Note: the PDK is modified. The flow below ran on ASAP7 with modified .lib files, in which the cells' delays, pin capacitances and power were randomly rescaled. The results are therefore not those of the original ASAP7. The other PDK files (.lef, .gds, wire RC) are unchanged.

### config.mk
export PLATFORM = asap7
export DESIGN_NAME = byte_lane_dly_loader
export DESIGN_NICKNAME = d
export VERILOG_FILES = /design/src/rtl/byte_lane_dly_loader_pkg.sv /design/src/rtl/byte_lane_dly_loader_dly_table.sv /design/src/rtl/byte_lane_dly_loader.sv
export SDC_FILE = /design/constraint.sdc
export NUM_CORES = 1
export LEC_CHECK = 0
export ABC_AREA = 1
export ABC_CLOCK_PERIOD_IN_PS = 958
export BUFFER_PORTS_ARGS = -buffer_cell BUFx4_ASAP7_75t_R
export CORE_ASPECT_RATIO = 0.6
export CORE_UTILIZATION = 55
export CORNER = TC
export CTS_BUF_LIST = BUFx4_ASAP7_75t_R BUFx8_ASAP7_75t_R BUFx16f_ASAP7_75t_R
export CTS_CLUSTER_SIZE = 28
export DETAILED_ROUTE_END_ITERATION = 10
export PLACE_DENSITY_LB_ADDON = 0.15
export REMOVE_ABC_BUFFERS = 1
export SLEW_MARGIN = 5
export SYNTH_ARGS = -nofsm -noshare
export SYNTH_HDL_FRONTEND = slang
export SYNTH_SLANG_ARGS = --single-unit
export TC_NLDM_LIB_FILES = /design/modified/asap7sc7p5t_AO_RVT_TT_nldm_211120.lib /design/modified/asap7sc7p5t_INVBUF_RVT_TT_nldm_220122.lib /design/modified/asap7sc7p5t_OA_RVT_TT_nldm_211120.lib /design/modified/asap7sc7p5t_SIMPLE_RVT_TT_nldm_211120.lib /design/modified/asap7sc7p5t_SEQ_RVT_TT_nldm_220123.lib
### constraint.sdc
# times in ps, capacitances in fF
create_clock -name clk_div -period 958 [get_ports clk_div]
set_clock_uncertainty 10 [all_clocks]
set_input_delay 191.6 -clock clk_div [delete_from_list [all_inputs] [get_ports clk_div]]
set_output_delay 191.6 -clock clk_div [all_outputs]
set_load 1 [all_outputs]
### src/rtl/byte_lane_dly_loader_pkg.sv
// Shared constants, FSM encoding and address helpers for the byte-lane delay loader.
// Table addresses: bit 4 selects input delays; low nibble is DQ0-7, DQS (8), DM (9, output only).
package byte_lane_dly_loader_pkg;

  localparam int DLY_ADDR_DQS = 8;
  localparam int DLY_ADDR_DM  = 9;
  localparam int DLY_IN_BIT   = 4;
  localparam int DLY_NUM_OUT  = 10;
  localparam int DLY_NUM_IN   = 9;
  localparam int DLY_NUM      = DLY_NUM_OUT + DLY_NUM_IN;

  localparam logic [4:0] DLY_ADDR_OUT_FIRST = 5'd0;
  localparam logic [4:0] DLY_ADDR_OUT_LAST  = 5'(DLY_ADDR_DM);
  localparam logic [4:0] DLY_ADDR_IN_FIRST  = 5'(1 << DLY_IN_BIT);
  localparam logic [4:0] DLY_ADDR_IN_LAST   = 5'((1 << DLY_IN_BIT) + DLY_ADDR_DQS);

  typedef enum logic [2:0] {
    ST_IDLE,
    ST_LOAD,
    ST_GAP,
    ST_SET,
    ST_DONE
  } state_e;

  function automatic logic dly_addr_valid(input logic [4:0] a);
    logic ok;
    if (a[DLY_IN_BIT]) ok = (a[3:0] < 4'(DLY_NUM_IN));
    else               ok = (a[3:0] < 4'(DLY_NUM_OUT));
    return ok;
  endfunction

  // Packs the sparse address space into a dense 0..18 index (outputs first).
  function automatic logic [4:0] dly_addr_idx(input logic [4:0] a);
    logic [4:0] idx;
    if (a[DLY_IN_BIT]) idx = 5'(DLY_NUM_OUT) + {1'b0, a[3:0]};
    else               idx = {1'b0, a[3:0]};
    return idx;
  endfunction

endpackage

### src/rtl/byte_lane_dly_loader_dly_table.sv
// 19-entry shadow table of lane delays: one write port, a registered sequencer read port
// and a registered readback port. Invalid addresses are dropped on write and read as zero.
module dly_table
  import byte_lane_dly_loader_pkg::*;
#(
  parameter logic [7:0] DLY_DEFAULT = 8'h00
) (
  input  logic       clk_div,
  input  logic       rst,
  input  logic       wr_en,
  input  logic [4:0] wr_addr,
  input  logic [7:0] wr_data,
  input  logic       seq_en,
  input  logic [4:0] seq_addr,
  output logic [7:0] seq_data,
  input  logic [4:0] rd_addr,
  output logic [7:0] rd_data
);

  logic [7:0] mem_q [DLY_NUM];
  logic [7:0] seq_data_q;
  logic [7:0] rd_data_q;
  logic [7:0] rd_data_d;

  logic       wr_ok;
  logic       seq_ok;
  logic       rd_ok;
  logic [4:0] wr_idx;
  logic [4:0] seq_idx;
  logic [4:0] rd_idx;

  assign wr_ok   = wr_en && dly_addr_valid(wr_addr);
  assign seq_ok  = dly_addr_valid(seq_addr);
  assign rd_ok   = dly_addr_valid(rd_addr);
  assign wr_idx  = dly_addr_idx(wr_addr);
  assign seq_idx = dly_addr_idx(seq_addr);
  assign rd_idx  = dly_addr_idx(rd_addr);

  // Readback forwards a same-cycle write; the sequencer port deliberately does not,
  // so an entry being issued goes out with the value it held when it was selected.
  always_comb begin
    rd_data_d = 8'h00;
    if (rd_ok) begin
      if (wr_ok && (wr_idx == rd_idx)) rd_data_d = wr_data;
      else                             rd_data_d = mem_q[rd_idx];
    end
  end

  always_ff @(posedge clk_div or posedge rst) begin
    if (rst) begin
      for (int i = 0; i < DLY_NUM; i++) mem_q[i] <= DLY_DEFAULT;
    end else if (wr_ok) begin
      mem_q[wr_idx] <= wr_data;
    end
  end

  always_ff @(posedge clk_div or posedge rst) begin
    if (rst) begin
      seq_data_q <= 8'h00;
      rd_data_q  <= 8'h00;
    end else begin
      if (seq_en) seq_data_q <= seq_ok ? mem_q[seq_idx] : 8'h00;
      rd_data_q <= rd_data_d;
    end
  end

  assign seq_data = seq_data_q;
  assign rd_data  = rd_data_q;

endmodule

### src/rtl/byte_lane_dly_loader.sv
// Streams the lane delay table into one DDR3 byte lane as ld_delay strobes, then one set.
// Outputs are registered from the next-state decode so the first load follows start by one cycle.
module byte_lane_dly_loader
  import byte_lane_dly_loader_pkg::*;
#(
  parameter logic [7:0] DLY_DEFAULT = 8'h00,
  parameter int         SET_GAP     = 0
) (
  input  logic       clk_div,
  input  logic       rst,
  input  logic       wr_en,
  input  logic [4:0] wr_addr,
  input  logic [7:0] wr_data,
  input  logic [4:0] rd_addr,
  output logic [7:0] rd_data,
  input  logic       start,
  input  logic [1:0] sel,
  output logic       busy,
  output logic       done,
  output logic [7:0] dly_data,
  output logic [4:0] dly_addr,
  output logic       ld_delay,
  output logic       set
);

  localparam logic [1:0] GAP_LAST = (SET_GAP > 0) ? 2'(SET_GAP - 1) : 2'd0;

  state_e     state_q, state_d;
  logic       in_q, in_d;
  logic [4:0] ent_q, ent_d;
  logic [1:0] gap_q, gap_d;
  logic       ld_q, ld_d;
  logic       set_q, set_d;
  logic       done_q, done_d;
  logic       busy_q, busy_d;
  logic       last_ent;

  always_comb begin
    state_d  = state_q;
    in_d     = in_q;
    ent_d    = ent_q;
    gap_d    = gap_q;
    // Output block ends at DM unless input delays follow; input block always ends at DQS.
    last_ent = (ent_q == DLY_ADDR_IN_LAST) || ((ent_q == DLY_ADDR_OUT_LAST) && !in_q);

    case (state_q)
      ST_IDLE, ST_DONE: begin
        state_d = ST_IDLE;
        if (start) begin
          in_d = sel[1];
          if (sel != 2'b00) begin
            state_d = ST_LOAD;
            ent_d   = sel[0] ? DLY_ADDR_OUT_FIRST : DLY_ADDR_IN_FIRST;
          end else begin
            state_d = ST_SET;
          end
        end
      end
      ST_LOAD: begin
        if (last_ent) begin
          state_d = (SET_GAP > 0) ? ST_GAP : ST_SET;
          gap_d   = GAP_LAST;
        end else if (ent_q == DLY_ADDR_OUT_LAST) begin
          ent_d = DLY_ADDR_IN_FIRST;
        end else begin
          ent_d = ent_q + 5'd1;
        end
      end
      ST_GAP: begin
        if (gap_q == 2'd0) state_d = ST_SET;
        else               gap_d   = gap_q - 2'd1;
      end
      ST_SET:  state_d = ST_DONE;
      default: state_d = ST_IDLE;
    endcase

    ld_d   = (state_d == ST_LOAD);
    set_d  = (state_d == ST_SET);
    done_d = (state_d == ST_DONE);
    busy_d = ld_d || set_d || (state_d == ST_GAP);
  end

  always_ff @(posedge clk_div or posedge rst) begin
    if (rst) begin
      state_q <= ST_IDLE;
      in_q    <= 1'b0;
      ent_q   <= 5'd0;
      gap_q   <= 2'd0;
      ld_q    <= 1'b0;
      set_q   <= 1'b0;
      done_q  <= 1'b0;
      busy_q  <= 1'b0;
    end else begin
      state_q <= state_d;
      in_q    <= in_d;
      ent_q   <= ent_d;
      gap_q   <= gap_d;
      ld_q    <= ld_d;
      set_q   <= set_d;
      done_q  <= done_d;
      busy_q  <= busy_d;
    end
  end

  dly_table #(
    .DLY_DEFAULT(DLY_DEFAULT)
  ) u_table (
    .clk_div (clk_div),
    .rst     (rst),
    .wr_en   (wr_en),
    .wr_addr (wr_addr),
    .wr_data (wr_data),
    .seq_en  (ld_d),
    .seq_addr(ent_d),
    .seq_data(dly_data),
    .rd_addr (rd_addr),
    .rd_data (rd_data)
  );

  assign dly_addr = ent_q;
  assign ld_delay = ld_q;
  assign set      = set_q;
  assign done     = done_q;
  assign busy     = busy_q;

endmodule

### asap7_excerpts/config.mk
# From asap7/config.mk (excerpt)
# A value set with ?= is a default, which the design's own settings replace.
export DONT_USE_CELLS          = *x1p*_ASAP7* *xp*_ASAP7*
export DONT_USE_CELLS          += SDF* ICG*
export PLACE_DENSITY ?= 0.60
export MIN_ROUTING_LAYER       ?= M2
export MIN_CLK_ROUTING_LAYER   ?= M4
export MAX_ROUTING_LAYER       ?= M7
### asap7_excerpts/tech.lef
# From asap7/lef/asap7_tech_1x_201209.lef (excerpt)
LAYER M2
  TYPE ROUTING ;
  DIRECTION HORIZONTAL ;
  WIDTH 0.018 ;
  PITCH 0.045 0.036 ;
END M2
LAYER M3
  TYPE ROUTING ;
  DIRECTION VERTICAL ;
  PITCH 0.036 ;
  WIDTH 0.018 ;
END M3
LAYER M4
  TYPE ROUTING ;
  DIRECTION HORIZONTAL ;
  PITCH 0.048 ;
  WIDTH 0.024 ;
END M4
LAYER M5
  TYPE ROUTING ;
  DIRECTION VERTICAL ;
  PITCH 0.048 ;
  WIDTH 0.024 ;
END M5
LAYER M6
  TYPE ROUTING ;
  DIRECTION HORIZONTAL ;
  PITCH 0.064 ;
  WIDTH 0.032 ;
END M6
LAYER M7
  TYPE ROUTING ;
  DIRECTION VERTICAL ;
  PITCH 0.064 ;
  WIDTH 0.032 ;
  TYPE ROUTING ;
  DIRECTION VERTICAL ;
END M7
# From asap7/lef/asap7sc7p5t_28_R_1x_220121a.lef (excerpt)
SITE asap7sc7p5t
  CLASS CORE ;
  SIZE 0.054 BY 0.270 ;
END asap7sc7p5t
### asap7_excerpts/setRC.tcl
# From asap7/setRC.tcl (excerpt)
# kohm/um and fF/um, for estimates until the routed wires are extracted.
set_layer_rc -layer M2 -resistance 4.62311E-02 -capacitance 1.84542E-01
set_layer_rc -layer M3 -resistance 3.63251E-02 -capacitance 1.53955E-01
set_layer_rc -layer M4 -resistance 2.03083E-02 -capacitance 1.89434E-01
set_layer_rc -layer M5 -resistance 1.93005E-02 -capacitance 1.71593E-01
set_layer_rc -layer M6 -resistance 1.18619E-02 -capacitance 1.76146E-01
set_layer_rc -layer M7 -resistance 1.25311E-02 -capacitance 1.47030E-01
set_wire_rc -signal -resistance 3.23151E-02 -capacitance 1.73323E-01
set_wire_rc -clock -resistance 5.13971E-02 -capacitance 1.44549E-01
### asap7_excerpts/modified/cells.lib
/* Modified .lib (not the original ASAP7 values) */
/* Excerpt of the modified library that the flow read. Cells: for some kinds of gate, the type with
   the most instances after synthesis (run 1). Some cells of the worst setup path after layout (run
   1) are included. Some of that path's arcs have their delay table, with only the index points near
   the path's slews and loads. The other tables are samples, cut to their first index points. All
   files have the units and conditions of the first. Everything else is left out. */
/* /design/modified/asap7sc7p5t_AO_RVT_TT_nldm_211120.lib (modified) */
library (asap7sc7p5t_AO_RVT_TT_nldm_211120) {
  delay_model : table_lookup;
  capacitive_load_unit (1,ff);
  leakage_power_unit : "1pW";
  time_unit : "1ps";
  voltage_unit : "1V";
  nom_voltage : 0.7;
  lu_table_template (delay_template_7x7_x1) {
    variable_1 : input_net_transition;
    variable_2 : total_output_net_capacitance;
  }
  power_lut_template (power_template_7x7_x1) {
    variable_1 : input_transition_time;
    variable_2 : total_output_net_capacitance;
  }
  cell (AO21x1_ASAP7_75t_R) {
    area : 0.08748;
    leakage_power () {
      value : 139.533;
    }
    pin (Y) {
      direction : output;
      function : "(A1 * A2) + (B)";
      max_capacitance : 46.08;
      internal_power () {
        related_pin : "B";
        when : "(!A1 * !A2)";
        rise_power (power_template_7x7_x1) {
          index_1 ("5, 10");
          index_2 ("0.72, 1.44");
          values ( \
            "0.118254, 0.122997", \
            "0.113387, 0.117862" \
          );
        }
      }
    }
    pin (A1) {
      direction : input;
      capacitance : 0.489302;
      rise_capacitance : 0.489302;
      fall_capacitance : 0.481782;
    }
    pin (A2) {
      direction : input;
      capacitance : 0.501618;
      rise_capacitance : 0.501618;
      fall_capacitance : 0.501257;
    }
    pin (B) {
      direction : input;
      capacitance : 0.502249;
      rise_capacitance : 0.496769;
      fall_capacitance : 0.502249;
    }
  }
  cell (AOI211x1_ASAP7_75t_R) {
    area : 0.17496;
    pin (Y) {
      direction : output;
      function : "(!A1 * !B * !C) + (!A2 * !B * !C)";
      max_capacitance : 46.08;
      timing () {
        related_pin : "A2";
        timing_sense : negative_unate;
        timing_type : combinational;
        cell_fall (delay_template_7x7_x1) {
          index_1 ("160, 320");
          index_2 ("1.44, 2.88, 5.76");
          values ( \
            "31.9823, 40.558, 54.9875", \
            "43.2754, 54.6371, 73.242" \
          );
        }
      }
    }
    pin (A1) {
      direction : input;
      capacitance : 0.72279;
      rise_capacitance : 0.715758;
      fall_capacitance : 0.72279;
    }
    pin (A2) {
      direction : input;
      capacitance : 0.796451;
      rise_capacitance : 0.782561;
      fall_capacitance : 0.796451;
    }
    pin (B) {
      direction : input;
      capacitance : 0.774991;
      rise_capacitance : 0.762927;
      fall_capacitance : 0.774991;
    }
    pin (C) {
      direction : input;
      capacitance : 0.848487;
      rise_capacitance : 0.848487;
      fall_capacitance : 0.847889;
    }
  }
}
/* /design/modified/asap7sc7p5t_INVBUF_RVT_TT_nldm_220122.lib (modified) */
library (asap7sc7p5t_INVBUF_RVT_TT_nldm_211120) {
  lu_table_template (delay_template_7x7_x1) {
    variable_1 : input_net_transition;
    variable_2 : total_output_net_capacitance;
  }
  cell (BUFx2_ASAP7_75t_R) {
    area : 0.0729;
    leakage_power () {
      value : 184.175;
    }
    pin (Y) {
      direction : output;
      function : "A";
      max_capacitance : 92.16;
    }
    pin (A) {
      direction : input;
      capacitance : 0.507565;
      rise_capacitance : 0.507565;
      fall_capacitance : 0.507518;
    }
  }
  cell (BUFx6f_ASAP7_75t_R) {
    area : 0.1458;
    pin (Y) {
      direction : output;
      function : "A";
      max_capacitance : 184.32;
      timing () {
        related_pin : "A";
        timing_sense : positive_unate;
        timing_type : combinational;
        cell_fall (delay_template_7x7_x1) {
          index_1 ("20, 40");
          index_2 ("46.08, 92.16, 184.32");
          values ( \
            "39.2766, 60.5035, 102.936", \
            "44.5622, 65.8958, 108.336" \
          );
        }
      }
    }
    pin (A) {
      direction : input;
      capacitance : 1.14273;
      rise_capacitance : 1.14161;
      fall_capacitance : 1.14273;
    }
  }
  cell (INVx1_ASAP7_75t_R) {
    area : 0.04374;
    leakage_power () {
      value : 100.271;
    }
    pin (Y) {
      direction : output;
      function : "!A";
      max_capacitance : 46.08;
    }
    pin (A) {
      direction : input;
      capacitance : 0.557935;
      rise_capacitance : 0.557935;
      fall_capacitance : 0.557682;
    }
  }
  cell (INVx2_ASAP7_75t_R) {
    area : 0.05832;
    pin (Y) {
      direction : output;
      function : "!A";
      max_capacitance : 92.16;
      timing () {
        related_pin : "A";
        timing_sense : negative_unate;
        timing_type : combinational;
        cell_fall (delay_template_7x7_x1) {
          index_1 ("5, 10");
          index_2 ("2.88, 5.76, 11.52, 23.04");
          values ( \
            "5.60391, 8.86643, 15.2997, 28.1948", \
            "6.78917, 10.0113, 16.4799, 29.3345" \
          );
        }
      }
    }
    pin (A) {
      direction : input;
      capacitance : 1.07353;
      rise_capacitance : 1.07353;
      fall_capacitance : 1.07245;
    }
  }
}
/* /design/modified/asap7sc7p5t_OA_RVT_TT_nldm_211120.lib (modified) */
library (asap7sc7p5t_OA_RVT_TT_nldm_211120) {
  lu_table_template (delay_template_7x7_x1) {
    variable_1 : input_net_transition;
    variable_2 : total_output_net_capacitance;
  }
  cell (OAI21x1_ASAP7_75t_R) {
    area : 0.11664;
    leakage_power () {
      value : 270.364;
    }
    pin (Y) {
      direction : output;
      function : "(!A1 * !A2) + (!B)";
      max_capacitance : 46.08;
      timing () {
        related_pin : "A2";
        timing_sense : negative_unate;
        timing_type : combinational;
        cell_rise (delay_template_7x7_x1) {
          index_1 ("5, 10, 20");
          index_2 ("0.72, 1.44, 2.88");
          values ( \
            "6.096, 7.7693, 11.09", \
            "6.89763, 8.57559, 11.9081", \
            "8.3534, 10.1531, 13.4851" \
          );
        }
      }
    }
    pin (A1) {
      direction : input;
      capacitance : 1.07903;
      rise_capacitance : 1.07903;
      fall_capacitance : 1.06414;
    }
    pin (A2) {
      direction : input;
      capacitance : 0.923922;
      rise_capacitance : 0.923922;
      fall_capacitance : 0.923849;
    }
    pin (B) {
      direction : input;
      capacitance : 1.21317;
      rise_capacitance : 1.21109;
      fall_capacitance : 1.21317;
    }
  }
}
/* /design/modified/asap7sc7p5t_SIMPLE_RVT_TT_nldm_211120.lib (modified) */
library (asap7sc7p5t_SIMPLE_RVT_TT_nldm_211120) {
  lu_table_template (delay_template_7x7_x1) {
    variable_1 : input_net_transition;
    variable_2 : total_output_net_capacitance;
  }
  power_lut_template (power_template_7x7_x1) {
    variable_1 : input_transition_time;
    variable_2 : total_output_net_capacitance;
  }
  cell (AND2x2_ASAP7_75t_R) {
    area : 0.08748;
    leakage_power () {
      value : 217.19;
    }
    pin (Y) {
      direction : output;
      function : "(A * B)";
      max_capacitance : 92.16;
      timing () {
        related_pin : "A";
        timing_sense : positive_unate;
        timing_type : combinational;
        cell_rise (delay_template_7x7_x1) {
          index_1 ("5, 10, 20");
          index_2 ("1.44, 2.88, 5.76");
          values ( \
            "13.7351, 16.2679, 20.6683", \
            "14.5913, 17.1164, 21.5337", \
            "16.2231, 18.7438, 23.1499" \
          );
        }
      }
    }
    pin (A) {
      direction : input;
      capacitance : 0.391494;
      rise_capacitance : 0.391494;
      fall_capacitance : 0.380783;
    }
    pin (B) {
      direction : input;
      capacitance : 0.426321;
      rise_capacitance : 0.42608;
      fall_capacitance : 0.426321;
    }
  }
  cell (NAND2x1_ASAP7_75t_R) {
    area : 0.08748;
    leakage_power () {
      value : 124.08;
    }
    pin (Y) {
      direction : output;
      function : "(!A) + (!B)";
      max_capacitance : 46.08;
      timing () {
        related_pin : "A";
        timing_sense : negative_unate;
        timing_type : combinational;
        cell_rise (delay_template_7x7_x1) {
          index_1 ("10, 20, 40");
          index_2 ("1.44, 2.88");
          values ( \
            "15.0025, 20.707", \
            "18.567, 24.3422", \
            "25.0671, 31.8237" \
          );
        }
      }
    }
    pin (A) {
      direction : input;
      capacitance : 1.0694;
      rise_capacitance : 1.0694;
      fall_capacitance : 1.03029;
    }
    pin (B) {
      direction : input;
      capacitance : 1.06956;
      rise_capacitance : 1.06795;
      fall_capacitance : 1.06956;
    }
  }
  cell (NOR2x1_ASAP7_75t_R) {
    area : 0.08748;
    leakage_power () {
      value : 107.502;
    }
    pin (Y) {
      direction : output;
      function : "(!A * !B)";
      max_capacitance : 46.08;
      timing () {
        related_pin : "B";
        timing_sense : negative_unate;
        timing_type : combinational;
        cell_rise (delay_template_7x7_x1) {
          index_1 ("5, 10, 20");
          index_2 ("0.72, 1.44");
          values ( \
            "4.60316, 6.25122", \
            "5.43953, 7.12846", \
            "6.87562, 8.86211" \
          );
        }
      }
      internal_power () {
        related_pin : "B";
        rise_power (power_template_7x7_x1) {
          index_1 ("5, 10");
          index_2 ("0.72, 1.44, 2.88");
          values ( \
            "0.248608, 0.253481, 0.256982", \
            "0.240727, 0.248224, 0.250303" \
          );
        }
      }
    }
    pin (A) {
      direction : input;
      capacitance : 1.12152;
      rise_capacitance : 1.07939;
      fall_capacitance : 1.12152;
    }
    pin (B) {
      direction : input;
      capacitance : 1.13924;
      rise_capacitance : 1.13924;
      fall_capacitance : 1.13648;
    }
  }
  cell (OR3x1_ASAP7_75t_R) {
    area : 0.08748;
    leakage_power () {
      value : 218.318;
    }
    pin (Y) {
      direction : output;
      function : "(A) + (B) + (C)";
      max_capacitance : 46.08;
      timing () {
        related_pin : "A";
        timing_sense : positive_unate;
        timing_type : combinational;
        cell_rise (delay_template_7x7_x1) {
          index_1 ("5, 10, 20");
          index_2 ("0.72, 1.44, 2.88");
          values ( \
            "8.38196, 10.3099, 13.9738", \
            "9.43765, 11.362, 15.0317", \
            "11.2489, 13.1779, 16.8516" \
          );
        }
      }
    }
    pin (A) {
      direction : input;
      capacitance : 0.680235;
      rise_capacitance : 0.680235;
      fall_capacitance : 0.677824;
    }
    pin (B) {
      direction : input;
      capacitance : 0.636021;
      rise_capacitance : 0.623004;
      fall_capacitance : 0.636021;
    }
    pin (C) {
      direction : input;
      capacitance : 0.63635;
      rise_capacitance : 0.622119;
      fall_capacitance : 0.63635;
    }
  }
  cell (TIEHIx1_ASAP7_75t_R) {
    area : 0.04374;
    leakage_power () {
      value : 1.99918;
    }
    pin (H) {
      direction : output;
      function : "1";
    }
  }
  cell (XOR2x2_ASAP7_75t_R) {
    area : 0.16038;
    leakage_power () {
      value : 291.94;
    }
    pin (Y) {
      direction : output;
      function : "(A * !B) + (!A * B)";
      max_capacitance : 92.16;
      timing () {
        related_pin : "A";
        timing_sense : positive_unate;
        timing_type : combinational;
        when : "!B";
        cell_rise (delay_template_7x7_x1) {
          index_1 ("5, 10");
          index_2 ("1.44, 2.88, 5.76");
          values ( \
            "18.5898, 21.7426, 27.1459", \
            "19.5633, 22.7139, 28.1172" \
          );
        }
      }
    }
    pin (A) {
      direction : input;
      capacitance : 0.79192;
      rise_capacitance : 0.721666;
      fall_capacitance : 0.79192;
    }
    pin (B) {
      direction : input;
      capacitance : 0.835947;
      rise_capacitance : 0.835947;
      fall_capacitance : 0.82933;
    }
  }
}
/* /design/modified/asap7sc7p5t_SEQ_RVT_TT_nldm_220123.lib (modified) */
library (asap7sc7p5t_SEQ_RVT_TT_nldm_220123) {
  lu_table_template (delay_template_7x7) {
    variable_1 : input_net_transition;
    variable_2 : total_output_net_capacitance;
  }
  power_lut_template (passive_power_template_7x1) {
    variable_1 : input_transition_time;
  }
  cell (DFFASRHQNx1_ASAP7_75t_R) {
    area : 0.37908;
    leakage_power () {
      value : 692.532;
    }
    pin (QN) {
      direction : output;
      function : "IQN";
      max_capacitance : 46.08;
      timing () {
        related_pin : "CLK";
        timing_sense : non_unate;
        timing_type : rising_edge;
        cell_rise (delay_template_7x7) {
          index_1 ("5, 10");
          index_2 ("0.72, 1.44");
          values ( \
            "29.7459, 32.7541", \
            "30.7462, 33.7534" \
          );
        }
      }
    }
    pin (CLK) {
      direction : input;
      capacitance : 0.541592;
      rise_capacitance : 0.541592;
      fall_capacitance : 0.539482;
      internal_power () {
        when : "(!D * !RESETN * !SETN * !QN)";
        rise_power (passive_power_template_7x1) {
          index_1 ("5, 10");
          values ( \
            "0.221622, 0.21921" \
          );
        }
      }
    }
    pin (D) {
      direction : input;
      capacitance : 0.657164;
      rise_capacitance : 0.657164;
      fall_capacitance : 0.653743;
    }
    pin (RESETN) {
      direction : input;
      capacitance : 0.865554;
      rise_capacitance : 0.865554;
      fall_capacitance : 0.862669;
    }
    pin (SETN) {
      direction : input;
      capacitance : 1.26296;
      rise_capacitance : 1.26037;
      fall_capacitance : 1.26296;
    }
    ff (IQN,IQNN) {
      clear : "!SETN";
      clocked_on : "CLK";
      next_state : "!D";
      preset : "!RESETN";
    }
  }
}
The following results are with the modified .lib, not the original.
======== Yosys cells after proc, flatten, opt, wreduce, memory -nomap -nowiden ========
Index checks and enable logic that the tools add are counted.
operators by class
  add/sub/neg operators ................... 5
  order comparisons ....................... 10
  equality and inequality tests ........... 13
  mux-type cells .......................... 32
  bitwise logic cells ..................... 3
  reduce and logical (&&, ||, !) cells .... 15
operators by type and width
  operator             count
  $bwmux 152           1
  $bmux 8 s5           2
  $mux 8               8
  $demux 8 s5          1
  $mux 5               8
  $lt 4x4->1 const B   6
  $ge 6x6->1 const B   3
  $not 5->6            3
  $add 4x4->5 const A  3
  $eq 3x2->1 const B   4
  $pmux 3 s4           1
  $pmux 5 s2           1
  $mux 2               4
  $eq 3x1->1 const B   2
  $eq 3x3->1 const B   2
  $lt 6x1->1 const B   1
  $mux 3               2
  $add 5x1->5 const B  1
  $eq 5x4->1 const B   1
  $eq 5x5->1           1
  $eq 5x5->1 const B   1
  $logic_and 1x1->1    4
  $ne 2x2->1 const B   2
  $pmux 2 s2           1
  10 further kinds     15
storage, ports and cells
  bits in registers ....................... 183
  input port bits ......................... 24
  output and inout bits ................... 25
  word-level logic and storage cells ...... 107

======== Logic depth before layout (Yosys ltp) ========
Gate-level depths: netlist (run 1).
  depth in word-level cells ............... 12
  depth in mapped cells ................... 18

======== Modules after synthesis ========
A second synthesis (run 1) with hierarchy kept.
second synthesis, totals
  cells, all modules ...................... 1600
  area total of the unflattened synthesis .. 204.514 um^2
by module, submodules not included
  module                instances  cells an instance  area each (um^2)  seq. area each (um^2)
  dly_table             1          1499               190.925           63.685
  byte_lane_dly_loader  1          101                13.589            5.307

======== Worst setup path before layout (run 1) ========
No wires, ideal clock.
  kind .................................... in2reg
  start point ............................. input sel[1]
  end point ............................... register u_table.seq_data_q[0], in the netlist u_table.seq_data[0]
  library setup time ...................... 12.0 ps
  data arrival time ....................... 362.8 ps
  data required time ...................... 936.0 ps
  path slack .............................. 573.1 ps
  stages .................................. 14
  path buffers ............................ 1
  path through ............................ AND2x2 AND2x4 AOI21x1 NOR2x1 AOI21x1 NOR2x2 NOR2x2 NOR2x2 OAI21x1 BUFx6f OAI21x1 NOR2x1 AOI21x1 OAI21x1
on the way
  cells in the longest elaborated chain, start to end .. 11
  elaborated cells between the ends (all ways) .. 18
RTL lines
  what                                       RTL line                              text
  start, declared                            byte_lane_dly_loader.sv:17            input logic [1:0] sel,
  $reduce_bool 2->1 *                        byte_lane_dly_loader.sv:51            if (sel != 2'b00) begin
  $mux 5                                     byte_lane_dly_loader.sv:51
  $mux 5                                     byte_lane_dly_loader.sv:49            if (start) begin
  $pmux 5 s2                                 byte_lane_dly_loader.sv:46            case (state_q)
  $add 4x4->5                                byte_lane_dly_loader_pkg.sv:35        if (a[DLY_IN_BIT]) idx = 5'(DLY_NUM_OUT) + {1'b0, a[3:0]};
  $mux 5                                     byte_lane_dly_loader_pkg.sv:35
  $not 5->6 (not written as such)            byte_lane_dly_loader_dly_table.sv:62  if (seq_en) seq_data_q <= seq_ok ? mem_q[seq_idx] : 8'h00;
  $bmux 8 s5                                 byte_lane_dly_loader_dly_table.sv:62
  $mux 8 (not written as such) (2 in a row)  byte_lane_dly_loader_dly_table.sv:62
  $mux 8                                     byte_lane_dly_loader_dly_table.sv:62
  end signal, assigned                       byte_lane_dly_loader_dly_table.sv:62
  end, declared                              byte_lane_dly_loader_dly_table.sv:21  logic [7:0] seq_data_q;
Every way passes the cells marked *; elsewhere a longest branch is shown, timed or not. The select of a mux whose other input is x is not followed.
A chain may end at the register's enable or synchronous reset.

======== Final worst setup path (run 1) ========
  start point ............................. input start
  end point ............................... register u_table.seq_data_q[6], in the netlist u_table.seq_data[6]
on the way
  cells in the longest elaborated chain, start to end .. 9
  elaborated cells between the ends (all ways) .. 15
RTL lines
  what                                       RTL line                              text
  start, declared                            byte_lane_dly_loader.sv:16            input logic start,
  $mux 5                                     byte_lane_dly_loader.sv:49
  $pmux 5 s2                                 byte_lane_dly_loader.sv:46
  $add 4x4->5                                byte_lane_dly_loader_pkg.sv:35
  $mux 5                                     byte_lane_dly_loader_pkg.sv:35
  $not 5->6 (not written as such)            byte_lane_dly_loader_dly_table.sv:62
  $bmux 8 s5                                 byte_lane_dly_loader_dly_table.sv:62
  $mux 8 (not written as such) (2 in a row)  byte_lane_dly_loader_dly_table.sv:62
  $mux 8                                     byte_lane_dly_loader_dly_table.sv:62
Parallel ways exist; a longest one is shown, timed or not. The select of a mux whose other input is x is not followed.

======== Cells and area after synthesis (run 1), for the excerpt's cell types ========
instances and area
  library cell      count  area (um^2)
  NOR2x1            384    33.592
  AO21x1            220    19.246
  DFFASRHQNx1       182    68.993
  INVx1             108    4.724
  OAI21x1           106    12.364
  BUFx2             105    7.654
  AND2x2            32     2.799
  AOI211x1          26     4.549
  NAND2x1           19     1.662
  INVx2             12     0.700
  XOR2x2            7      1.123
  BUFx6f            7      1.021
  OR3x1             1      0.087
  TIEHIx1           1      0.044
  other types (16)  257    30.414
  all cells         1467   188.971

======== Worst setup path after layout (run 1), arc by arc ========
With extracted wires. A load is pins plus wire; the timer also models wire resistance, so a delay can differ from the table's value at that load.
start of the path
  kind .................................... in2reg
  input arrival ........................... 191.6 ps
arcs
  library cell  timing arc  edges         wire delay to the input (ps)  input transition (ps)  fanout  output load (fF)  arc delay (ps)  arrival at the output (ps)
  BUFx4         A -> Y      fall -> fall  0.0                           0.1                    4       2.73              20.5            212.1
  NAND2x1       A -> Y      fall -> rise  0.2                           10.8                   2       2.08              17.7            230.0
  AOI21x1       A2 -> Y     rise -> fall  0.2                           24.8                   3       4.12              13.3            243.5
  NOR2x1        B -> Y      fall -> rise  0.2                           19.7                   1       1.08              7.8             251.5
  INVx2         A -> Y      rise -> fall  0.0                           9.3                    12      11.21             14.1            265.6
  OAI21x1       B -> Y      fall -> rise  3.0                           31.5                   2       1.69              9.1             277.7
  AOI21x1       A2 -> Y     rise -> fall  0.2                           14.0                   1       1.28              6.9             284.7
  BUFx6f        A -> Y      fall -> fall  0.1                           24.8                   82      103.96            45.8            330.6
  INVx2         A -> Y      fall -> rise  19.1                          134.8                  33      41.90             82.7            432.4
  AOI211x1      A2 -> Y     rise -> fall  27.9                          173.5                  1       1.65              34.1            494.4
  OAI21x1       A1 -> Y     fall -> rise  0.3                           37.0                   1       2.85              16.9            511.6
  AOI21x1       A1 -> Y     rise -> fall  1.0                           22.1                   1       0.98              8.2             520.7
  OAI21x1       A2 -> Y     fall -> rise  0.1                           8.8                    1       0.73              6.7             527.5
end of the path
  data arrival time ....................... 527.5 ps
  data required time ...................... 995.0 ps
  path slack .............................. 467.4 ps

The following results are with the modified .lib, not the original.
==> impl_results.md, run 1 <==
- DR pass1 iterations: 4
- Post-cts sizing count: 0
- Fin Setup TNS: 0 ps
- Clock root buffer: BUFx8
- H-tree levels: 4
- Most frequent cells after synthesis: NOR2x1, AO21x1, DFFASRHQNx1
- Biggest area consumer among synthesized cells: DFFASRHQNx1
- Final wirelength: between 4000 and 5000 um
- Detail Placement HPWL: 3170 um
- Share of cells above drive strength 1: 15.2%
- Worst R2R Setup Slack: slightly below 500 ps
- Vias in the first global route: ~12000
- Post-synthesis register bit count: around 180
- CP max FO: 82
- Initial core utilization: 56.4%
- Run status: finished clean
- Period utilisation layout: between 50% and 60%
- TritonCTS Buffers: 17
- Min cycle time layout: just under 500 ps
- Crit end category: register
- Top cell type's share of synthesized area: roughly 37%
- Initial DRC count: between 200 and 300
- Vias/cell: about 8.0
- Final slew viol count: 0
- All-layer global routing usage: roughly an eighth
- Synthesis Warnings: 1
- Syn avg cell area: around 0.13 um2
- CP startpoint kind: primary input
- Worst EP required: 995 ps
- Nets@finish: around 1600
- Synth Cell Area: roughly 190 um2
- DIE HEIGHT: 16.4 um
- Area growth syn-to-layout: 8.50%
- Instance count of the mapped netlist: between 1000 and 1500
- Unrepaired setup endpoints after global routing: no
- Final hold violations: 0
- Leak: 221 nW
- Hold_buf cts: 0
- Pwr dens: 8280 nW/um2
- Setup CP Type: primary input to register
- F_max: slightly above 2000 MHz
- Pin count of the biggest net entering global routing: 83
- Placer Congestion: approximately 0.61
- Synth Flop Type: DFFASRHQNx1
- Cell count of the worst reg-to-reg path: 11
- Maximum VDD drop: between 6000 and 7000 uV
- Synth area leaders: DFFASRHQNx1, NOR2x1, AO21x1
- Clock latency on the worst-skew pair: 67 ps
- Count of input and output buffers: 48
- GR Overflow Total: 0
- Hold crit path type: register to register
- Share of flip-flops with an asynchronous set or reset: 100%
- # diodes: 0
- Setup Viol. Count Final: 0
- WP data arrival: roughly 530 ps
- Worst setup path endpoint: u_table.seq_data[6]
- CTS tree: built
- Crit path from: start
- Crit Reg-Reg Startpoint: dly_addr[1]
- Synth cell types: 30
- Seq/Total Area, Yosys: between 30 and 40%
- Worst-Margin Slew: 231 ps
- Core area: roughly 340 um2
- Width of the die: between 20 and 30 um
- Postcts setup bufs: 0
- DRC viols: 0
- FF-to-FF End: u_table.seq_data[6]
- Final core occ: 61.2%
- Row count: 52
- Slew Limit Headroom: 28.0%
- I/O pins: 49
- Drt wl/cell: between 2 and 3 um
- Worst-path clk slew: 12 ps
- Count leader, synth: NOR2x1
- First-pass GRT wire length: between 6000 and 7000 um
- Clock sink total: about 180
- Die area: 424 um2
- DR vias: roughly 14000
- Post-DRT Antenna Nets: 0
- Max Cap Violations: 0
- CTS max path bufs: 2
layout by cell type, fill, tap and decap left out, types with 19 or more instances in the layout:
cell type	netlist	final
INVx1	108	106
AOI211x1	26	26
NAND2x1	19	19
NOR3x1	49	49
DFFASRHQNx1	182	182
TIEHIx1	1	182
OA21x2	85	85
NOR2x1	384	384
BUFx16f	0	21
AOI21x1	67	67
OAI21x1	106	106
AO21x1	220	220
AND2x2	32	32
AND3x1	23	23
BUFx4	0	48
per-stage QoR:
stage          total power [mW]  setup slack [ps]  hold slack, ps  instances  instance area, um2
6_report                   1.70               467            21.6       1719                 205
2_1_floorplan              1.28               293            19.5       1525                 187
3_5_place_dp               1.42               422            20.7       1687                 196
3_3_place_gp               1.41               426            21.6       1686                 196
4_1_cts                    1.69               487            21.3       1719                 205
5_1_grt                    1.75               458            21.9       1719                 205
cells by family (layout without fill, tap and decap cells):
| family | after synthesis | after routing | share of synthesized area (%) |
|---|---|---|---|
| buffers and inverters | 247 | 214 | 8.17 |
| AND/OR/NAND/NOR | 517 | 517 | 26.1 |
| XOR/XNOR | 10 | 10 | 0.849 |
| AO/OA/AOI/OAI | 510 | 510 | 28.3 |
| other | 1 | 182 | 0.0231 |
| flip-flops | 182 | 182 | 36.5 |
cell type report:
class,instances,area (um2)
sequential,182,69.0
fill,1759,130
multi-input combinational,1037,104
tie,182,7.96
clock inverter,11,2.13
timing repair buffer,58,6.07
clock buffer,21,6.59
tap,104,3.03
inverter,124,5.77
worst min path at each step:
stage,start,to,slack (ps),cells after the start
2_1_floorplan,gap_q[0],gap_q[0],19,1
3_3_place_gp,gap_q[0],gap_q[0],22,1
3_5_place_dp,gap_q[0],gap_q[0],21,1
4_1_cts,gap_q[0],gap_q[0],21,1
5_1_grt,gap_q[0],gap_q[0],22,1
6_report,gap_q[0],gap_q[0],22,1
power breakdown:
group / internal [mW] / switching (mW)
clock network: 0.150 / 0.112
registers: 0.265 / 0.0979
logic: 0.437 / 0.635
total: 0.852 / 0.845
routing by layer:
| layer | share of wire [%] | GRT usage [%] | up-vias | wire length, um |
|---|---|---|---|---|
| M1 | - | - | 4868 | - |
| M6 | 0.065 | 0 | 0 | 3 |
| M5 | 1.3 | 1.73 | 6 | 60 |
| M7 | 0 | 0 | - | 0 |
| M2 | 40 | 35.1 | 7615 | 1860 |
| M4 | 15 | 5.77 | 87 | 716 |
| M3 | 43 | 23.2 | 1105 | 1990 |
critical path, stage by stage:
cell and delay (ps):
BUFx4 20, NAND2x1 18, AOI21x1 13, NOR2x1 8
INVx2 14, OAI21x1 9, AOI21x1 7, BUFx6f 46
INVx2 83, AOI211x1 34, OAI21x1 17, AOI21x1 8
OAI21x1 7
state kept, by name, indices dropped and copies added, names as in the netlist:
name / count
busy: 1
dly_addr: 5
done: 1
gap_q: 2
in_q: 1
ld_delay: 1
set: 1
state_q: 2
u_table.mem_q: 152
u_table.rd_data: 8
u_table.seq_data: 8
Power figures use the tool's default switching activity.
==> inputs of run 2 (changes only) <==
ABC_AREA = 0   (was 1)
ABC_CLOCK_PERIOD_IN_PS = 420   (was 958)
clock period = 420 ps   (was 958 ps; I/O delays follow)
The following results are with the modified .lib, not the original.
==> impl_results.md, run 2 <==
- Core area: 310 um2 (-7.5%)
- Largest register FFs: 152 (unchanged)
- Top reg by flops: u_table.mem_q
- Clock sink total: 182 (unchanged)
- Power Internal: 1.79 mW (+110%)
- All-layer global routing usage: 14.2% (+0.86 points)
- Worst R2R Setup Slack: 101 ps (-380 ps)
- Crit end category: register
- Syn avg cell area: 0.134 um2 (+4.2%)
- Unrepaired setup endpoints after global routing: no
- Share of cells above drive strength 1: 34.4% (+19 points)
- Placer Congestion: 0.623 (+2.7%)
- Cell Area, Placed: 183 um2 (-6.7%)
- Final wirelength: 4640 um (about the same)
- Cell count of the worst reg-to-reg path: 9 (-2)
- DR pass1 iterations: 5 (+1)
- Biggest area consumer among synthesized cells: DFFASRHQNx1
- Synth Flop Type: DFFASRHQNx1
- I/O pins: 49 (unchanged)
- CTS tree: built
- Post-cts sizing count: 0 (unchanged)
- Leak: 244 nW (+10%)
- Commonest non-fill, non-tap cell in the layout: NAND2x1
- Synth cell types: 43 (+43%)
- Hold_buf cts: 0 (unchanged)
- Filler Cells Inserted: 1623 (-7.7%)
- Place WS: 80.2 ps (-342 ps)
- Postcts setup bufs: 0 (unchanged)
- CTS max path bufs: 2 (unchanged)
- Area growth syn-to-layout: 9.41%
- DR WL M4: 901 um (+26%)
- DR vias: 13660 (-0.15%)
- DRC viols: 0 (unchanged)
- Setup slack after layout: 101 ps (-367 ps)
- Synth Cell Area: 175 um2 (-7.4%)
- # diodes: 0 (unchanged)
- Pwr dens: 15700 nW/um2 (+90%)
- Most frequent cells after synthesis: NAND2x1, OA21x2, DFFASRHQNx1
- Seq/Total Area, Yosys: 39.4% (+2.9 points)
- Multi-input logic area: 90.2 um2 (-14%)
- FF-to-FF End: u_table.seq_data[1]
- Slew Limit Headroom: 43.0% (+15 points)
- Combinational Power Share: 59.4% (-3.8 points)
- GR Overflow Total: 0 (unchanged)
- XOR/XNOR Fraction of Synth Area: 1.58% (+0.73 points)
- Synth area leaders: DFFASRHQNx1, NAND2x1, OA21x2
- Drt wl/cell: 2.96 um (+9.6%)
- Main combinational cell family by area after synthesis: compound AO/OA/AOI/OAI gates
- M2 Routed Length: 1730 um (-7.4%)
- Initial DRC count: 474 (+79%)
- Sw Pwr: 1.22 mW (+44%)
- Switching share of power: 40.4% (-9.4 points)
- Simple logic cell fraction of the synthesized area: 19.1% (-7.0 points)
- Clock network power share: 18.8% (+3.4 points)
- Sequential power share: 21.8% (+0.4 points)
- Fin Hold WS: 22.2 ps (+0.589 ps)
- Count of input and output buffers: 48 (unchanged)
- Max Cap Violations: 0 (unchanged)
- Count leader, synth: NAND2x1
- Clock root buffer: BUFx8
- Final hold violations: 0 (unchanged)
- Row count: 50 (-3.8%)
- F_max: ~3100 MHz
- Final slew viol count: 0 (unchanged)
- Nets@finish: 1481 (-8.9%)
- Crit Reg-Reg Startpoint: dly_addr[0]
- First-pass GRT wire length: 6730 um (-3.0%)
- Commonest cells after routing, fill and taps aside: NAND2x1, OA21x2, DFFASRHQNx1, TIEHIx1, INVx1
- Setup Viol. Count Final: 0 (unchanged)
- Setup CP Type: register to register
- Share of flip-flops with an asynchronous set or reset: 100% (unchanged)
- Pin count of the biggest net entering global routing: 66 (-20%)
- Post-DRT Antenna Nets: 0 (unchanged)
- Routed wl M3: 1910 um (-4.3%)
- WP data arrival: 367 ps (-161 ps)
- Top cell type's share of synthesized area: 39.4% (+2.9 points)
- Min cycle time layout: 319 ps
- Synthesis Warnings: 1 (unchanged)
- Worst hold stages: 1 (unchanged)
- DIE HEIGHT: 15.8 um (-3.3%)
- Compound-Gate Fraction of Synth Area: 30.9% (+2.5 points)
- Vias/cell: 8.70 (+9.3%)
- Worst-Margin Slew: 182 ps (-48.1 ps)
- Instance count of the mapped netlist: 1303 (-11%)
- Hold crit path type: register to register
- Maximum VDD drop: 6830 uV (-2.3%)
- Detail Placement HPWL: 3300 um (+4.3%)
- H-tree levels: 4 (unchanged)
- Hold endpoint: gap_q[0]
- Post-synthesis register bit count: 182 (unchanged)
- Width of the die: 25.0 um (-3.5%)
- Vias in the first global route: 11074 (-4.7%)
- CP startpoint kind: register
- Worst EP required: 467 ps (-528 ps)
- Cell area after layout: 191 um2 (-6.6%)
- Post-synthesis adder-cell area fraction: 0% (unchanged)
- Period utilisation layout: around 76%
- CP max FO: 24 (-71%)
- TritonCTS Buffers: 17 (unchanged)
- Run status: finished clean
- Clock latency on the worst-skew pair: 71 ps (+4 ps)
- Initial core utilization: 56.5% (+0.075 points)
- Die area: 396 um2 (-6.7%)
- Power Total: 3.01 mW (+77%)
- Top layer used by detailed routing: M6
- Critical hold path startpoint: gap_q[0]
- Storage cell area: 69.0 um2 (unchanged)
- Worst-path clk slew: 12 ps (about the same)
==> run 2: cell types whose count changed in the layout (fill, tap and decap cells not counted), moves of 15 or more <==
cell	delta
AO21x1	-120
AO32x1	+16
AOI211x1	-25
AOI21x1	-62
INVx1	+15
NAND2x1	+219
NOR2x1	-373
NOR3x1	-48
OA211x2	+116
OA21x2	+104
OA222x2	+16
OAI21x1	-101
OAI22x1	+16
OR3x1	+45
==> run 2: power groups by stage <==
stage                     combinational, mW  sequential (mW)  clock, mW
after floorplan                        1.45            0.641          0
after global placement                 1.75            0.660          0
after detailed placement               1.76            0.659          0
after CTS                              1.76            0.653      0.567
after global routing                   1.84            0.662      0.581
final                                  1.79            0.656      0.566
==> run 2: through the flow <==
| stage | std cells | utilization, % | TNS [ps] |
|---|---|---|---|
| floorplan | 1370 | - | -15467 |
| global placement | 1538 | 59.1 | 0 |
| detailed placement | 1538 | 59.1 | 0 |
| CTS | 1570 | 61.8 | 0 |
| global route | 1570 | 61.8 | 0 |
| finish | 1570 | 61.8 | 0 |
==> run 2: worst max path at each step <==
stage               cells after the start         from             endpoint  slack (ps)
floorplan                               1          rst                 busy         -85
global placement                       10   rd_addr[4]   u_table.rd_data[0]          84
detailed placement                     10   rd_addr[4]   u_table.rd_data[0]          80
CTS                                     9  dly_addr[0]  u_table.seq_data[1]         108
global route                            9  dly_addr[0]  u_table.seq_data[1]          95
finish                                  9  dly_addr[0]  u_table.seq_data[1]         101
==> run 2: area by class of cell <==
class,instances,share of cell area (%)
Clock buffer,19,3.11
Clock inverter,13,1.19
Inverter,130,3.12
Multi-Input combinational cell,876,47.1
Sequential cell,182,36.0
Tap cell,100,1.52
Tie cell,182,4.16
Timing Repair Buffer,68,3.72
==> run 2: worst max-delay path, stage by stage (launching register included) <==
cell and delay (ps):
DFFASRHQNx1 55, INVx2 12, AND4x1 28, NAND2x1 12, OAI22x1 33, XNOR2x1 53
BUFx6f 39, OA211x2 25, OA33x2 24, AO31x2 12
==> run 2: cell families after synthesis <==
group,count (synthesis)
flops,182
compound gates,488
buf+inv,244
simple gates,371
other cells,1
xor+xnor,17
==> run 2: routing by layer <==
metal	track usage (%)	up-vias
M7	0	-
M6	0	0
M5	2.92	4
M4	6.60	106
M3	23.3	1369
M2	37.8	7530
M1	-	4651
==> inputs of run 3 (changes only) <==
ABC_CLOCK_PERIOD_IN_PS = 320   (was 420)
clock period = 320 ps   (was 420 ps; I/O delays follow)
The following results are with the modified .lib, not the original.
==> impl_results.md, run 3 (synthesis gave the netlist of run 2 again) <==
- Width of the die: 25.0 um (unchanged)
- Setup Viol. Count Final: 0 (unchanged)
- CP startpoint kind: register
- Clock sink total: 182 (unchanged)
- FF-to-FF End: u_table.seq_data[2]
- Vias in the first global route: 11188 (+1.0%)
- Max Cap Violations: 0 (unchanged)
- Largest register FFs: 152 (unchanged)
- Initial DRC count: 389 (-18%)
- Placer Congestion: 0.604 (-3.1%)
- Multi-input logic area: 90.2 um2 (unchanged)
- Pin count of the biggest net entering global routing: 53 (-20%)
- DRC viols: 0 (unchanged)
- Nets@finish: 1502 (+1.4%)
- Pwr dens: 20700 nW/um2 (+32%)
- Worst-Margin Slew: 142 ps (-40.0 ps)
- Busiest grt layer: M2
- CTS tree: built
- Initial core utilization: 56.5% (unchanged)
- Row count: 50 (unchanged)
- All-layer global routing usage: 14.1% (-0.044 points)
- Clock latency on the worst-skew pair: 67 ps (-4 ps)
- Crit end category: register
- TritonCTS Buffers: 17 (unchanged)
- Drt wl/cell: 2.91 um (-1.6%)
- M3 usage: 23.6% (+0.36 points)
- Cell count of the worst reg-to-reg path: 10 (+1)
- Postcts setup bufs: 0 (unchanged)
- Worst R2R Setup Slack: 18 ps (-83 ps)
- Routing usage on M4: 5.81% (-0.79 points)
- Period utilisation layout: 94.4% (+18 points)
- Post-cts sizing count: 0 (unchanged)
- Fin Hold WS: 11.8 ps (-10.4 ps)
- Slew Limit Headroom: 55.5% (+13 points)
- DR vias: 13835 (+1.3%)
- Post-DRT Antenna Nets: 0 (unchanged)
- Crit Reg-Reg Startpoint: dly_addr[1]
- Count of input and output buffers: 48 (unchanged)
- H-tree levels: 4 (unchanged)
- Final slew viol count: 0 (unchanged)
- DIE HEIGHT: 15.8 um (unchanged)
- Commonest non-fill, non-tap cell in the layout: NAND2x1
- Share of cells above drive strength 1: 35.3% (+0.86 points)
- Detail Placement HPWL: 3240 um (-1.9%)
- Hold_buf cts: 0 (unchanged)
- Worst-path clk slew: 12 ps (about the same)
- WP data arrival: 351 ps (-16 ps)
- Filler Cells Inserted: 1652 (+1.8%)
- CP max FO: 38 (+58%)
- CP Cell Sequence: NAND2x2 -> OR5x1 -> AO21x1 -> OA21x2 -> INVx4 -> BUFx6f -> NAND2x1 -> OA211x2 -> OA33x2 -> AO31x2
- Storage cell area: 69.0 um2 (unchanged)
- Core area: 310 um2 (unchanged)
- F_max: 3310 MHz (+5.7%)
- Clock root buffer: BUFx8
- I/O pins: 49 (unchanged)
- Area growth syn-to-layout: 10.6%
- Die area: 396 um2 (unchanged)
- Commonest cells after routing, fill and taps aside: NAND2x1, OA21x2, DFFASRHQNx1, TIEHIx1, INVx1
- Hold crit path type: primary input to asynchronous set/reset pin
- Max stage delay on crit path: 57 ps (+2 ps)
- First-pass GRT wire length: 6750 um (+0.21%)
- DR pass1 iterations: 4 (-1)
- Critical Path Slowest Stage Cell: DFFASRHQNx1
- Min cycle time layout: 302 ps (-17.1 ps)
- Maximum VDD drop: 9290 uV (+36%)
- M2 usage: 38.6% (+0.79 points)
- # diodes: 0 (unchanged)
- Leak: 248 nW (+1.8%)
- Final hold violations: 0 (unchanged)
- Setup CP Type: register to register
- Power Total: 4.01 mW (+33%)
- GR Overflow Total: 0 (unchanged)
- Run status: finished clean
- Top reg by flops: u_table.mem_q
- Unrepaired setup endpoints after global routing: no
- Worst EP required: 369 ps (-99 ps)
- Final core occ: 62.4% (+0.64 points)
- Vias/cell: 8.70 (about the same)
- CTS max path bufs: 2 (unchanged)
- Final wirelength: 4630 um (-0.24%)
run 3: per-layer routing:
layer	share of wire [%]	wire, um	vias to the layer above
M7	0	0	-
M6	0	0	0
M5	1.5	71	4
M4	19	879	86
M3	42	1930	1448
M2	38	1740	7604
M1	-	-	4693
run 3: through the flow:
stage	instance area, um2	setup TNS [ps]	cells	setup WS, ps
3_5_place_dp	185	0	1559	23.4
4_1_cts	193	0	1591	31.0
2_1_floorplan	173	-30092	1370	-165
6_report	193	0	1591	18.0
3_3_place_gp	185	0	1559	23.2
5_1_grt	193	0	1591	18.6
run 3: worst max-delay path, delay by kind of cell (launching register included):
kind	cells	cell delay, ps
buf+inv	2	54
simple gates	3	68
compound gates	5	87
flops	1	57
run 3: layout make-up:
cell class	count	area share, %
tie cells	182	4.12
multi-input cells	876	46.6
inverters	130	3.09
clock buffers	20	3.24
repair buffers	89	4.87
clock inverters	12	0.852
flip-flops and latches	182	35.7
well taps	100	1.51
run 3: power breakdown:
part           total [mW]  leakage (nW)  internal [mW]  switching, mW
clock network       0.742          15.7          0.422          0.320
logic                2.41           152           1.30           1.10
registers           0.859          81.0          0.697          0.161
total                4.01           248           2.42           1.59
run 3: worst max path at each step:
stage,start,end,slack [ps],depth (start not counted)
floorplan,rst,busy,-165,1
global placement,start,u_table.seq_data[6],23,11
detailed placement,rd_addr[4],u_table.rd_data[5],23,10
CTS,dly_addr[1],u_table.seq_data[2],31,10
global route,dly_addr[1],u_table.seq_data[3],19,10
finish,dly_addr[1],u_table.seq_data[2],18,10
